==> src/rtl/tron_round_ctrl.sv <==
// rtl/tron_round_ctrl.sv - round/match sequencer for the two-bike Tron arena
module tron_round_ctrl #(
    parameter int         FRAMES_PER_SEC = 60,
    parameter int         COUNT_SECS     = 3,
    parameter int         CRASH_FRAMES   = 120,
    parameter int         WIN_SCORE      = 3,
    parameter logic [7:0] START_KEY      = 8'h2C,
    parameter logic [7:0] ABORT_KEY      = 8'h29
) (
    input  logic       Clk,
    input  logic       Reset,
    input  logic       frame_clk,
    input  logic [7:0] keycode,
    input  logic       collision_blue,
    input  logic       collision_red,
    output logic       arena_reset,
    output logic       arena_frame_clk,
    output logic       play_active,
    output logic [2:0] state,
    output logic [1:0] countdown,
    output logic [1:0] score_blue,
    output logic [1:0] score_red,
    output logic [1:0] round_winner,
    output logic       game_over
);

    typedef enum logic [2:0] {
        S_IDLE      = 3'd0,
        S_ARM       = 3'd1,
        S_COUNTDOWN = 3'd2,
        S_PLAY      = 3'd3,
        S_CRASH     = 3'd4,
        S_GAME_OVER = 3'd5
    } state_t;

    localparam logic [5:0] FRM_LOAD   = 6'(FRAMES_PER_SEC - 1);
    localparam logic [1:0] SEC_LOAD   = 2'(COUNT_SECS);
    localparam logic [7:0] CRASH_LOAD = 8'(CRASH_FRAMES - 1);
    localparam logic [1:0] WIN        = 2'(WIN_SCORE);

    state_t     st;
    logic       fq, fq2;
    logic [7:0] kq;
    logic [1:0] sec_cnt;
    logic [5:0] frm_cnt;
    logic [7:0] crash_cnt;
    logic [1:0] sb, sr, rw;

    logic tick, start_press, abort_press;

    assign tick        = fq & ~fq2;
    assign start_press = (keycode == START_KEY) && (kq != START_KEY);
    assign abort_press = (keycode == ABORT_KEY) && (kq != ABORT_KEY);

    // Frame clock edge detector and keycode history for press detection
    always_ff @(posedge Clk or posedge Reset) begin
        if (Reset) begin
            fq  <= 1'b0;
            fq2 <= 1'b0;
            kq  <= 8'h00;
        end else begin
            fq  <= frame_clk;
            fq2 <= fq;
            kq  <= keycode;
        end
    end

    // Round/match sequencer: countdown, play, crash pause and scoring
    always_ff @(posedge Clk or posedge Reset) begin
        if (Reset) begin
            st        <= S_IDLE;
            sec_cnt   <= 2'd0;
            frm_cnt   <= 6'd0;
            crash_cnt <= 8'd0;
            sb        <= 2'd0;
            sr        <= 2'd0;
            rw        <= 2'b00;
        end else if (abort_press && st != S_IDLE) begin
            // Abort wins over any collision or tick in the same cycle
            st <= S_IDLE;
            sb <= 2'd0;
            sr <= 2'd0;
            rw <= 2'b00;
        end else begin
            case (st)
                S_IDLE, S_GAME_OVER: begin
                    if (start_press) begin
                        sb <= 2'd0;
                        sr <= 2'd0;
                        rw <= 2'b00;
                        st <= S_ARM;
                    end
                end
                S_ARM: begin
                    sec_cnt <= SEC_LOAD;
                    frm_cnt <= FRM_LOAD;
                    st      <= S_COUNTDOWN;
                end
                S_COUNTDOWN: begin
                    if (tick) begin
                        if (frm_cnt != 6'd0) begin
                            frm_cnt <= frm_cnt - 6'd1;
                        end else if (sec_cnt > 2'd1) begin
                            sec_cnt <= sec_cnt - 2'd1;
                            frm_cnt <= FRM_LOAD;
                        end else begin
                            st <= S_PLAY;
                        end
                    end
                end
                S_PLAY: begin
                    if (collision_blue || collision_red) begin
                        st        <= S_CRASH;
                        crash_cnt <= CRASH_LOAD;
                        if (collision_blue && collision_red) begin
                            rw <= 2'b11;
                        end else if (collision_blue) begin
                            rw <= 2'b10;
                            if (sr < WIN) sr <= sr + 2'd1;
                        end else begin
                            rw <= 2'b01;
                            if (sb < WIN) sb <= sb + 2'd1;
                        end
                    end
                end
                S_CRASH: begin
                    if (tick) begin
                        if (crash_cnt == 8'd0) begin
                            st <= (sb == WIN || sr == WIN) ? S_GAME_OVER : S_ARM;
                        end else begin
                            crash_cnt <= crash_cnt - 8'd1;
                        end
                    end
                end
                default: st <= S_IDLE;
            endcase
        end
    end

    // Moore decodes; arena_reset follows the async-cleared state immediately
    assign state           = st;
    assign arena_reset     = (st == S_IDLE) || (st == S_ARM);
    assign arena_frame_clk = fq2 & (st == S_PLAY);
    assign play_active     = (st == S_PLAY);
    assign countdown       = (st == S_COUNTDOWN) ? sec_cnt : 2'd0;
    assign score_blue      = sb;
    assign score_red       = sr;
    assign round_winner    = rw;
    assign game_over       = (st == S_GAME_OVER);

endmodule

==> config.mk <==
export PLATFORM = asap7
export DESIGN_NAME = tron_round_ctrl
export DESIGN_NICKNAME = d
export VERILOG_FILES = /design/src/rtl/tron_round_ctrl.sv
export SDC_FILE = /design/constraint.sdc
export NUM_CORES = 1
export LEC_CHECK = 0
export ABC_CLOCK_PERIOD_IN_PS = 241
export BUFFER_PORTS_ARGS = -buffer_cell BUFx2_ASAP7_75t_R
export CORE_ASPECT_RATIO = 1.25
export CORE_UTILIZATION = 58
export CORNER = BC
export CTS_BUF_LIST = BUFx16f_ASAP7_75t_R
export DETAILED_ROUTE_END_ITERATION = 10
export PLACE_DENSITY = 0.82
export SETUP_SLACK_MARGIN = 10.0
export SYNTH_ARGS = -nofsm -noshare
export SYNTH_HDL_FRONTEND = slang
export SYNTH_SLANG_ARGS = --single-unit
==> constraint.sdc <==
# times in ps, capacitances in fF
create_clock -name Clk -period 241 [get_ports Clk]
set_input_delay 72.3 -clock Clk [delete_from_list [all_inputs] [get_ports Clk]]
set_output_delay 72.3 -clock Clk [all_outputs]
set_load 2 [all_outputs]
==> results of run 1 <==
[critical path, delay by kind of cell, from the launching register on]
kind	cells	cell delay, ps
flip-flops	1	41
AND/OR/NAND/NOR	2	40
buffers and inverters	3	40
[sequential cells by signal, summed over array words and instances, names as in the netlist]
register      cells
frm_cnt           6
score_red         2
score_blue        2
fq                1
crash_cnt         8
round_winner      2
fq2               1
kq                8
sec_cnt           2
state             3
[report_power, final]
part	switching (mW)	total [mW]	internal [mW]
combinational	0.319	0.619	0.300
sequential	0.0342	0.269	0.234
clock	0.0910	0.282	0.191
total	0.445	1.17	0.725
[worst paths after layout]
kind	start	to	slack, ps	depth (start not counted)
setup / recovery	state[2]$_DFFE_PP0P_	arena_frame_clk	14	5
max in group asynchronous	Reset	score_blue[1]$_DFFE_PP0P_	120	3
min in group asynchronous	Reset	frm_cnt[1]$_DFFE_PP0P_	62	2
hold reg to reg	fq$_DFF_PP0_	fq2$_DFF_PP0_	36	1
setup reg to reg	state[1]$_DFFE_PP0P_	frm_cnt[2]$_DFFE_PP0P_	20	8
hold / removal	fq$_DFF_PP0_	fq2$_DFF_PP0_	36	1
[Yosys cell counts]
library cell	instances	area, sq um
AOI21x1	9	1.05
AND2x2	10	0.875
BUFx2	4	0.292
BUFx6f	5	0.729
OA211x2	9	1.05
AO22x1	1	0.131
AO32x1	2	0.233
OAI22x1	2	0.292
BUFx12f	1	0.262
INVx5	1	0.102
OA221x2	1	0.233
OA21x2	9	0.919
AND3x1	17	1.49
OR3x1	6	0.525
OR2x4	2	0.233
OA22x2	3	0.437
AOI221x1	5	1.02
BUFx3	1	0.0875
NAND2x1	18	1.57
NOR2x1	9	0.787
INVx2	1	0.0583
DFFASRHQNx1	35	13.3
AND5x1	3	0.350
OR5x1	1	0.117
NAND2x2	1	0.146
OR4x1	2	0.204
OR2x2	3	0.262
INVx8	1	0.146
AND4x1	6	0.612
AO21x1	12	1.05
OAI21x1	2	0.233
TIEHIx1	1	0.0437
AOI211x1	2	0.350
INVx1	32	1.40
NAND3x1	1	0.160
XOR2x2	1	0.160
[repair_timing]
action | CTS | global route
pin swaps | 1 | 1
setup buffers | 4 | 5
gates resized for setup | 1 | 2
endpoints found under the setup margin | 3 | 3
[per-layer routing]
layer	vias up	global-route usage (%)	wire, microns
M2	1200	15.5	179
M4	18	3.04	53
M1	863	-	-
M5	0	2.52	15
M6	0	0	0
M7	-	0	0
M3	122	18.6	304
[layout make-up]
class | count | area [sq um]
clock buffer | 5 | 1.60
clock inverter | 2 | 0.117
fill | 253 | 12.6
inverter | 35 | 1.71
multi-input combinational | 137 | 14.5
sequential | 35 | 13.3
tap | 58 | 1.69
tie | 35 | 1.53
timing repair buffer | 44 | 3.75
[per-stage QoR]
| step | instance area, sq um | power [mW] | utilization [%] | hold WS, ps |
|---|---|---|---|---|
| floorplan | 32.4 | 0.783 | - | 34.0 |
| global placement | 35.6 | 0.835 | 70.1 | 35.2 |
| detailed placement | 35.6 | 0.836 | 70.1 | 37.1 |
| CTS | 37.7 | 1.14 | 74.3 | 36.1 |
| global route | 38.2 | 1.20 | 75.2 | 36.9 |
| finish | 38.2 | 1.17 | 75.2 | 36.0 |
[cells by family (layout without fill, tap and decap cells)]
group	Yosys count	in the layout	share of synthesized area (%)
other	1	35	0.142
DFF	35	35	43.0
buffers and inverters	46	86	9.96
AOI/OAI and AO/OA	57	57	22.7
xor gates and xnor gates	1	1	0.519
and+or+nand+nor	79	79	23.7
==> summary.md, run 1 <==
| Metric | Value |
|---|---|
| Leak | `20.6 nW` |
| Non-Filler Instances | `351` |
| Worst-Skew Late Latency | `31 ps` |
| WL final | `552 microns` |
| Via count | `2203` |
| Die Y-Extent | `10.2 microns` |
| DRT Pass-1 Iters | `2` |
| Cell row count | `29` |
| Mapped Cells | `219` |
| Critical Path End Type | `output port` |
| Critical Path RT | `169 ps` |
| Initial Util | `60.9%` |
| WL/cell | `1.57 microns` |
| Startpoint Class | `flop` |
| Yosys reg bits | `35` |
| Worst-Margin Slew | `101 ps` |
| Period minus WS final | `227 ps` |
| Synth Warn # | `1` |
| Sequential-to-total area share from yosys stat | `43.0%` |
| Outcome | `completed` |
| Residual DRC | `0` |
| Max Cap Violations | `0` |
| Arrival time worst endpoint | `~150 ps` |
| Largest net degree at the start of global routing | `21` |
| H-tree depth | `2` |
| Placed cells | `335` |
| HP Class | `flop to flop` |
| Die area | `roughly 87 sq um` |
| Ant diodes | `0` |
| Most frequent cells in the layout | `DFFASRHQNx1 (35), TIEHIx1 (35), INVx1 (33), BUFx2 (27), NAND2x1 (18)` |
| Area growth, synth to finish | `23.6%` |
| Final setup violation count | `0` |
| Avg Vias per Cell | `6.28` |
| Clock transition at the registers of the reported paths | `8 ps` |
| IO Pins | `28` |
| Crit path cell chain | `BUFx6f -> INVx8 -> OR3x2 -> NOR2x1 -> BUFx2` |
| Root buf cell | `BUFx16f` |
| Total CTS buffers | `5` |
| Crit-path max FO | `7` |
| Clk sinks | `35` |
| Pwr Density | `30700 nW/um^2` |
| HPWL Detailed | `399 microns` |
| GRT Total Usage | `about 8%` |
| Clk buf depth | `2` |
| Total congestion overflow | `0` |
| Slew HR | `just under 70%` |
| Max-slew violations | `0` |
| Maximum resistive drop on vdd | `roughly 8.9 mV` |
| Initial DRC count | `18` |
| Gpl congestion | `0.547` |
| Avg Cell Area, Syn | `about 0.14 sq um` |
| Final setup TNS | `0 ps` |
| Final worst-path cycle share | `94.3%` |
| RSZ-0062 raised after global routing | `no` |
| Slowest stage delay, CP | `a little over 40 ps` |
| Die Wd | `8.53 microns` |
| CP max stage cell | `DFFASRHQNx1` |
| Setup Crit Path Kind | `flop to output port` |
| Final Hold Vio Count | `0` |
| PnR worst setup slack | `13.7 ps` |
| Peak Freq | `approximately 4400 MHz` |
| # port buffers | `27` |
| Final nets | `306` |
| CTS tree | `done` |
| First-pass GRT wire length | `894 microns` |
| Post-Place Worst Slack | `4.90 ps` |
| Synthesized area | `between 30 and 40 sq um` |
| Post-route ant nets | `0` |
| Fraction of layout cells with a size suffix above 1 | `31.7%` |
| Number of hold buffers added after CTS | `0` |
| Vias in the first global route | `around 2200` |
| Synth cell types | `36` |
| Worst Skew | `1.78 ps` |
| Core Box Area | `just over 50 sq um` |
Power figures use the tool's default switching activity.
==> run 2, diff against run 1 <==
Settings changed: CORE_UTILIZATION 58 to 50, GPL_TIMING_DRIVEN set to 0, PLACE_DENSITY 0.82 to 0.73.
==> summary.md, run 2 (synthesis results as in run 1) <==
| Metric | Value |
|---|---|
| Final nets | `307 (+0.33%)` |
| CP max stage cell | `DFFASRHQNx1` |
| Residual DRC | `0 (unchanged)` |
| Arrival time worst endpoint | `158 ps (+3 ps)` |
| Outcome | `completed` |
| Post-route ant nets | `0 (unchanged)` |
| M4 wire len | `32 microns (-40%)` |
| Final worst-path cycle share | `95.6% (+1.3 points)` |
| RSZ-0062 raised after global routing | `yes` |
| WL final | `514 microns (-6.9%)` |
| Sw Share | `37.4% (-0.56 points)` |
| Max Cap Violations | `0 (unchanged)` |
| Final Hold Vio Count | `0 (unchanged)` |
| Worst Setup EP | `arena_frame_clk` |
| Root buf cell | `BUFx16f` |
| Non-Filler Instances | `358 (+2.0%)` |
| Number of hold buffers added after CTS | `0 (unchanged)` |
| Seq pwr share | `22.4% (-0.6 points)` |
| Avg Vias per Cell | `5.97 (-4.9%)` |
| Worst r2r path cells | `8 (unchanged)` |
| Slew HR | `34.5% (-34 points)` |
| M2 Routed Length | `187 microns (+4.5%)` |
| Critical Path End Type | `output port` |
| Worst-Margin Slew | `210 ps (+108 ps)` |
| Vias in the first global route | `2008 (-8.3%)` |
| Total congestion overflow | `0 (unchanged)` |
| Initial Util | `51.3% (-9.6 points)` |
| Worst Skew | `2.06 ps (+0.283 ps)` |
| Gpl congestion | `0.566 (+3.4%)` |
| Final setup violation count | `0 (unchanged)` |
| WL/cell | `1.44 microns (-8.7%)` |
| Sw power | `0.437 mW (-1.7%)` |
| Cell row count | `32 (+10%)` |
| M3 WL | `278 microns (-8.6%)` |
| Hold Crit Start | `fq$_DFF_PP0_` |
| Setup crit start | `state[2]$_DFFE_PP0P_` |
| HPWL Detailed | `391 microns (-2.0%)` |
| Most frequent cells in the layout | `DFFASRHQNx1 (35), TIEHIx1 (35), INVx1 (32), BUFx2 (28), NAND2x1 (18)` |
| Ant diodes | `0 (unchanged)` |
| Max-slew violations | `0 (unchanged)` |
| Pwr Total | `1.17 mW (-0.24%)` |
| Critical path depth | `6 (+1)` |
| PnR worst setup slack | `10.6 ps (-3.13 ps)` |
| Die Y-Extent | `10.8 microns (+6.2%)` |
| Period minus WS final | `230 ps (+3.13 ps)` |
| Clock transition at the registers of the reported paths | `7 ps (about the same)` |
| Die area | `97.4 sq um (+12%)` |
| Worst-Skew Late Latency | `32 ps (about the same)` |
| H-tree depth | `2 (unchanged)` |
| # port buffers | `26 (-3.7%)` |
| Clk sinks | `35 (unchanged)` |
| Maximum resistive drop on vdd | `8.11 mV (-9.1%)` |
| Cell family with most CP delay | `buffers and inverters` |
| Fin Hold WS | `35.4 ps (-0.644 ps)` |
| Regs by FF count | `crash_cnt x8, kq x8, frm_cnt x6` |
| Slowest stage delay, CP | `41 ps (about the same)` |
| Internal power | `0.730 mW (+0.66%)` |
| Pwr Density | `30200 nW/um^2 (-1.5%)` |
| Critical Path RT | `169 ps (about the same)` |
| First-pass GRT wire length | `848 microns (-5.1%)` |
| Area growth, synth to finish | `25.2%` |
| Clock share of power | `24.1% (about the same)` |
| Reg2Reg Launch Point | `state[2]$_DFFE_PP0P_` |
| GRT Total Usage | `6.95% (-1.3 points)` |
| HP Class | `flop to flop` |
| DRT Pass-1 Iters | `2 (unchanged)` |
| Setup Crit Path Kind | `flop to output port` |
| Largest net degree at the start of global routing | `36 (+71%)` |
| Total CTS buffers | `5 (unchanged)` |
| Crit-path max FO | `5 (-2)` |
| Initial DRC count | `45 (+27)` |
| Fraction of layout cells with a size suffix above 1 | `32.0% (+0.23 points)` |
| Via count | `2137 (-3.0%)` |
| Leak | `21.2 nW (+3.1%)` |
| Die Wd | `9.03 microns (+5.9%)` |
| Placed cells | `343 (+2.4%)` |
| Peak Freq | `4340 MHz (-1.4%)` |
| Combinational power share | `53.5% (+0.6 points)` |
| Startpoint Class | `flop` |
| Post-Place Worst Slack | `-5.05 ps (-9.95 ps)` |
| Core Box Area | `60.2 sq um (+19%)` |
| CTS tree | `done` |
| FF-to-FF End | `sec_cnt[0]$_DFFE_PP0P_` |
| Clk buf depth | `2 (unchanged)` |
| Final setup TNS | `0 ps (unchanged)` |
| Fillers | `349 (+38%)` |
| IO Pins | `28 (unchanged)` |
| CP Buf/Inv Count | `4 (+1)` |
| R2R Setup Slk | `15 ps (-5 ps)` |
| Crit path cell chain | `BUFx12 -> INVx8 -> OR3x1 -> BUFx6f -> NOR2x1 -> BUFx3` |
run 2: cell types whose count changed in the layout (fill, tap and decap cells not counted):
cell	before	now
BUFx6f	5	7
INVx2	1	3
OR3x1	5	6
BUFx3	12	9
BUFx12	0	1
INVx3	1	0
BUFx2	27	28
OR3x2	1	0
INVx1	33	32
run 2: area by class of cell:
class                   count  area (sq um)  area share, %
multi-input cells         137          14.5           37.5
flip-flops and latches     35          13.3           34.3
repair buffers             34          2.68           6.94
well taps                  64          1.87           4.83
inverters                  35          1.71           4.41
clock buffers               5          1.60           4.15
tie cells                  35          1.53           3.96
plain buffers              11          1.40           3.62
clock inverters             2         0.117          0.302
run 2: how the worst min path moves through the flow:
stage,end,cells after the start,slack (ps)
5_1_grt,fq2$_DFF_PP0_,1,37
3_5_place_dp,fq2$_DFF_PP0_,1,35
3_3_place_gp,fq2$_DFF_PP0_,1,35
6_report,fq2$_DFF_PP0_,1,35
4_1_cts,fq2$_DFF_PP0_,1,35
2_1_floorplan,fq2$_DFF_PP0_,1,34
run 2: what timing repair did:
item | 4_1_cts | 5_1_grt
setup buffers | 3 | 5
endpoints found under the setup margin | 2 | 5
gates resized for setup | 2 | 5
pin swaps | 0 | 0
run 2: layer usage:
metal	track usage (%)	part of all wire, %	up-vias
M6	0	0	0
M5	2.38	2.9	0
M2	13.7	36	1179
M3	15.3	54	75
M7	0	0	-
M4	2.35	6.2	18
M1	-	-	865
run 2: metrics by stage:
| step | util, % | instance area, sq um |
|---|---|---|
| final | 64.2 | 38.7 |
| after global placement | 60.0 | 36.1 |
| after detailed placement | 60.0 | 36.1 |
| after CTS | 63.3 | 38.1 |
| after global routing | 64.2 | 38.7 |
| after floorplan | - | 32.4 |
run 2: power by group through the flow:
stage                     Combinational, mW  Sequential (mW)  Clock, mW
after floorplan                       0.520            0.263          0
after global placement                0.602            0.265          0
after detailed placement              0.607            0.266          0
after CTS                             0.622            0.262      0.285
after global routing                  0.652            0.263      0.292
final                                 0.624            0.262      0.281
==> run 3, diff against run 2 <==
Settings changed: CORE_ASPECT_RATIO 1.25 to 0.7, PLACE_DENSITY 0.73 to 0.76, SKIP_LAST_GASP set to 1.
==> summary.md, run 3 (synthesis results as in run 1) <==
| Metric | Value |
|---|---|
| Outcome | `completed` |
| First-pass GRT wire length | `912 microns (+7.5%)` |
| FF-to-FF End | `round_winner[0]$_DFFE_PP0P_` |
| DRT Pass-1 Iters | `3 (+1)` |
| Total congestion overflow | `0 (unchanged)` |
| Root buf cell | `BUFx16f` |
| Area growth, synth to finish | `23.4%` |
| Final nets | `304 (-0.98%)` |
| Post-Place Worst Slack | `-5.12 ps (-0.0627 ps)` |
| Placed instance area | `35.7 sq um (-1.3%)` |
| Crit path cell chain | `BUFx12 -> INVx8 -> OR3x1 -> BUFx6f -> NOR2x2 -> BUFx3` |
| Slew HR | `31.4% (-3.1 points)` |
| Total CTS buffers | `5 (unchanged)` |
| Reg2Reg Launch Point | `state[2]$_DFFE_PP0P_` |
| Cell depth of the worst hold path | `1 (unchanged)` |
| Die Y-Extent | `8.58 microns (-20%)` |
| # port buffers | `26 (unchanged)` |
| Setup Crit Path Kind | `flop to output port` |
| Hold Crit Start | `fq$_DFF_PP0_` |
| Slowest stage delay, CP | `41 ps (about the same)` |
| R2R Setup Slk | `14 ps (about the same)` |
| Max-slew violations | `0 (unchanged)` |
| H-tree depth | `2 (unchanged)` |
| Worst Skew | `2.98 ps (+0.914 ps)` |
| Die area | `97.7 sq um (+0.32%)` |
| Initial DRC count | `28 (-38%)` |
| Crit-path max FO | `4 (-1)` |
| Initial Util | `51.0% (-0.30 points)` |
| Clock transition at the registers of the reported paths | `8 ps (about the same)` |
| HPWL Detailed | `405 microns (+3.6%)` |
| Worst-Margin Slew | `219 ps (+9.93 ps)` |
| Final instance area | `38.1 sq um (-1.5%)` |
| Gpl congestion | `0.524 (-7.4%)` |
| Maximum resistive drop on vdd | `8.58 mV (+5.9%)` |
| Placed cells | `327 (-4.7%)` |
| Critical Path RT | `169 ps (about the same)` |
| CTS tree | `done` |
| Largest net degree at the start of global routing | `36 (unchanged)` |
| Clk buf depth | `2 (unchanged)` |
| Final Hold Vio Count | `0 (unchanged)` |
| CP Buf/Inv Count | `4 (unchanged)` |
| Non-Filler Instances | `340 (-5.0%)` |
| Period minus WS final | `229 ps (-1.73 ps)` |
| Hold Path Sink | `fq2$_DFF_PP0_` |
| Avg Vias per Cell | `6.39 (+7.0%)` |
| Critical Path End Type | `output port` |
| Post-route ant nets | `0 (unchanged)` |
| Die Wd | `11.4 microns (+26%)` |
| Fraction of layout cells with a size suffix above 1 | `32.5% (+0.56 points)` |
| Startpoint Class | `flop` |
| Most frequent cells in the layout | `DFFASRHQNx1 (35), TIEHIx1 (35), INVx1 (32), BUFx2 (28), NAND2x1 (18)` |
| WL/cell | `1.58 microns (+10%)` |
| Worst-Skew Late Latency | `32 ps (about the same)` |
| Core Box Area | `60.5 sq um (+0.58%)` |
| Peak Freq | `4370 MHz (+0.75%)` |
| GRT Total Usage | `7.21% (+0.25 points)` |
| Regs by FF count | `crash_cnt x8, kq x8, frm_cnt x6` |
| Via count | `2172 (+1.6%)` |
| CP max stage cell | `DFFASRHQNx1` |
| Pwr Density | `31200 nW/um^2 (+3.4%)` |
| HP Class | `flop to flop` |
| Fillers | `344 (-1.4%)` |
| Residual DRC | `0 (unchanged)` |
| IO Pins | `28 (unchanged)` |
| Ant diodes | `0 (unchanged)` |
| Clk sinks | `35 (unchanged)` |
| Cell family with most CP delay | `buffers and inverters` |
| PnR worst setup slack | `12.3 ps (+1.73 ps)` |
| Final worst-path cycle share | `94.9% (-0.72 points)` |
| Final setup violation count | `0 (unchanged)` |
| Arrival time worst endpoint | `156 ps (-2 ps)` |
| Max Cap Violations | `0 (unchanged)` |
| Leak | `20.9 nW (-1.3%)` |
| RSZ-0062 raised after global routing | `yes` |
| WL final | `537 microns (+4.5%)` |
| Vias in the first global route | `2061 (+2.6%)` |
| Cell row count | `24 (-25%)` |
| Number of hold buffers added after CTS | `0 (unchanged)` |
| Worst r2r path cells | `10 (+2)` |
## run 3: per-layer routing
metal,routed length [microns],GRT usage [%]
M7,0,0
M5,13,2.08
M4,44,2.89
M2,221,16.9
M3,257,13.5
M6,0,0
## run 3: layout make-up
| class | count | area [sq um] | area share (%) |
|---|---|---|---|
| Multi-Input combinational cell | 137 | 14.6 | 38.3 |
| Sequential cell | 35 | 13.3 | 34.8 |
| Timing Repair Buffer | 31 | 2.42 | 6.35 |
| Inverter | 35 | 1.71 | 4.48 |
| Clock buffer | 5 | 1.60 | 4.21 |
| Tie cell | 35 | 1.53 | 4.02 |
| Buffer | 11 | 1.40 | 3.67 |
| Tap cell | 48 | 1.40 | 3.67 |
| Clock inverter | 3 | 0.190 | 0.498 |
## run 3: worst max path at each step
stage,from,slack (ps),depth (start not counted),endpoint
2_1_floorplan,keycode[6],19,7,frm_cnt[2]$_DFFE_PP0P_
3_3_place_gp,keycode[6],-6,8,frm_cnt[2]$_DFFE_PP0P_
3_5_place_dp,keycode[6],-5,8,frm_cnt[2]$_DFFE_PP0P_
4_1_cts,state[2]$_DFFE_PP0P_,10,9,frm_cnt[2]$_DFFE_PP0P_
5_1_grt,state[2]$_DFFE_PP0P_,7,9,frm_cnt[2]$_DFFE_PP0P_
6_report,state[2]$_DFFE_PP0P_,12,6,arena_frame_clk
## run 3: through the flow
step	hold slack (ps)	power [mW]	util (%)	TNS, ps
floorplan	34.0	0.783	-	0
global route	36.9	1.22	62.9	0
detailed placement	35.0	0.873	58.9	-7.16
CTS	35.0	1.18	62.3	0
global placement	34.9	0.868	58.9	-6.79
finish	35.0	1.19	62.9	0
## run 3: repair_timing
action / in CTS / in global routing
setup endpoints to repair: 3 / 9
setup buffers: 3 / 2
pin swaps: 0 / 0
gates resized for setup: 1 / 9
## run 3: where the power goes
| group | internal, mW | switching [mW] | total (mW) |
|---|---|---|---|
| registers | 0.235 | 0.0275 | 0.262 |
| logic | 0.314 | 0.324 | 0.638 |
| clock network | 0.193 | 0.0963 | 0.289 |
| total | 0.742 | 0.447 | 1.19 |
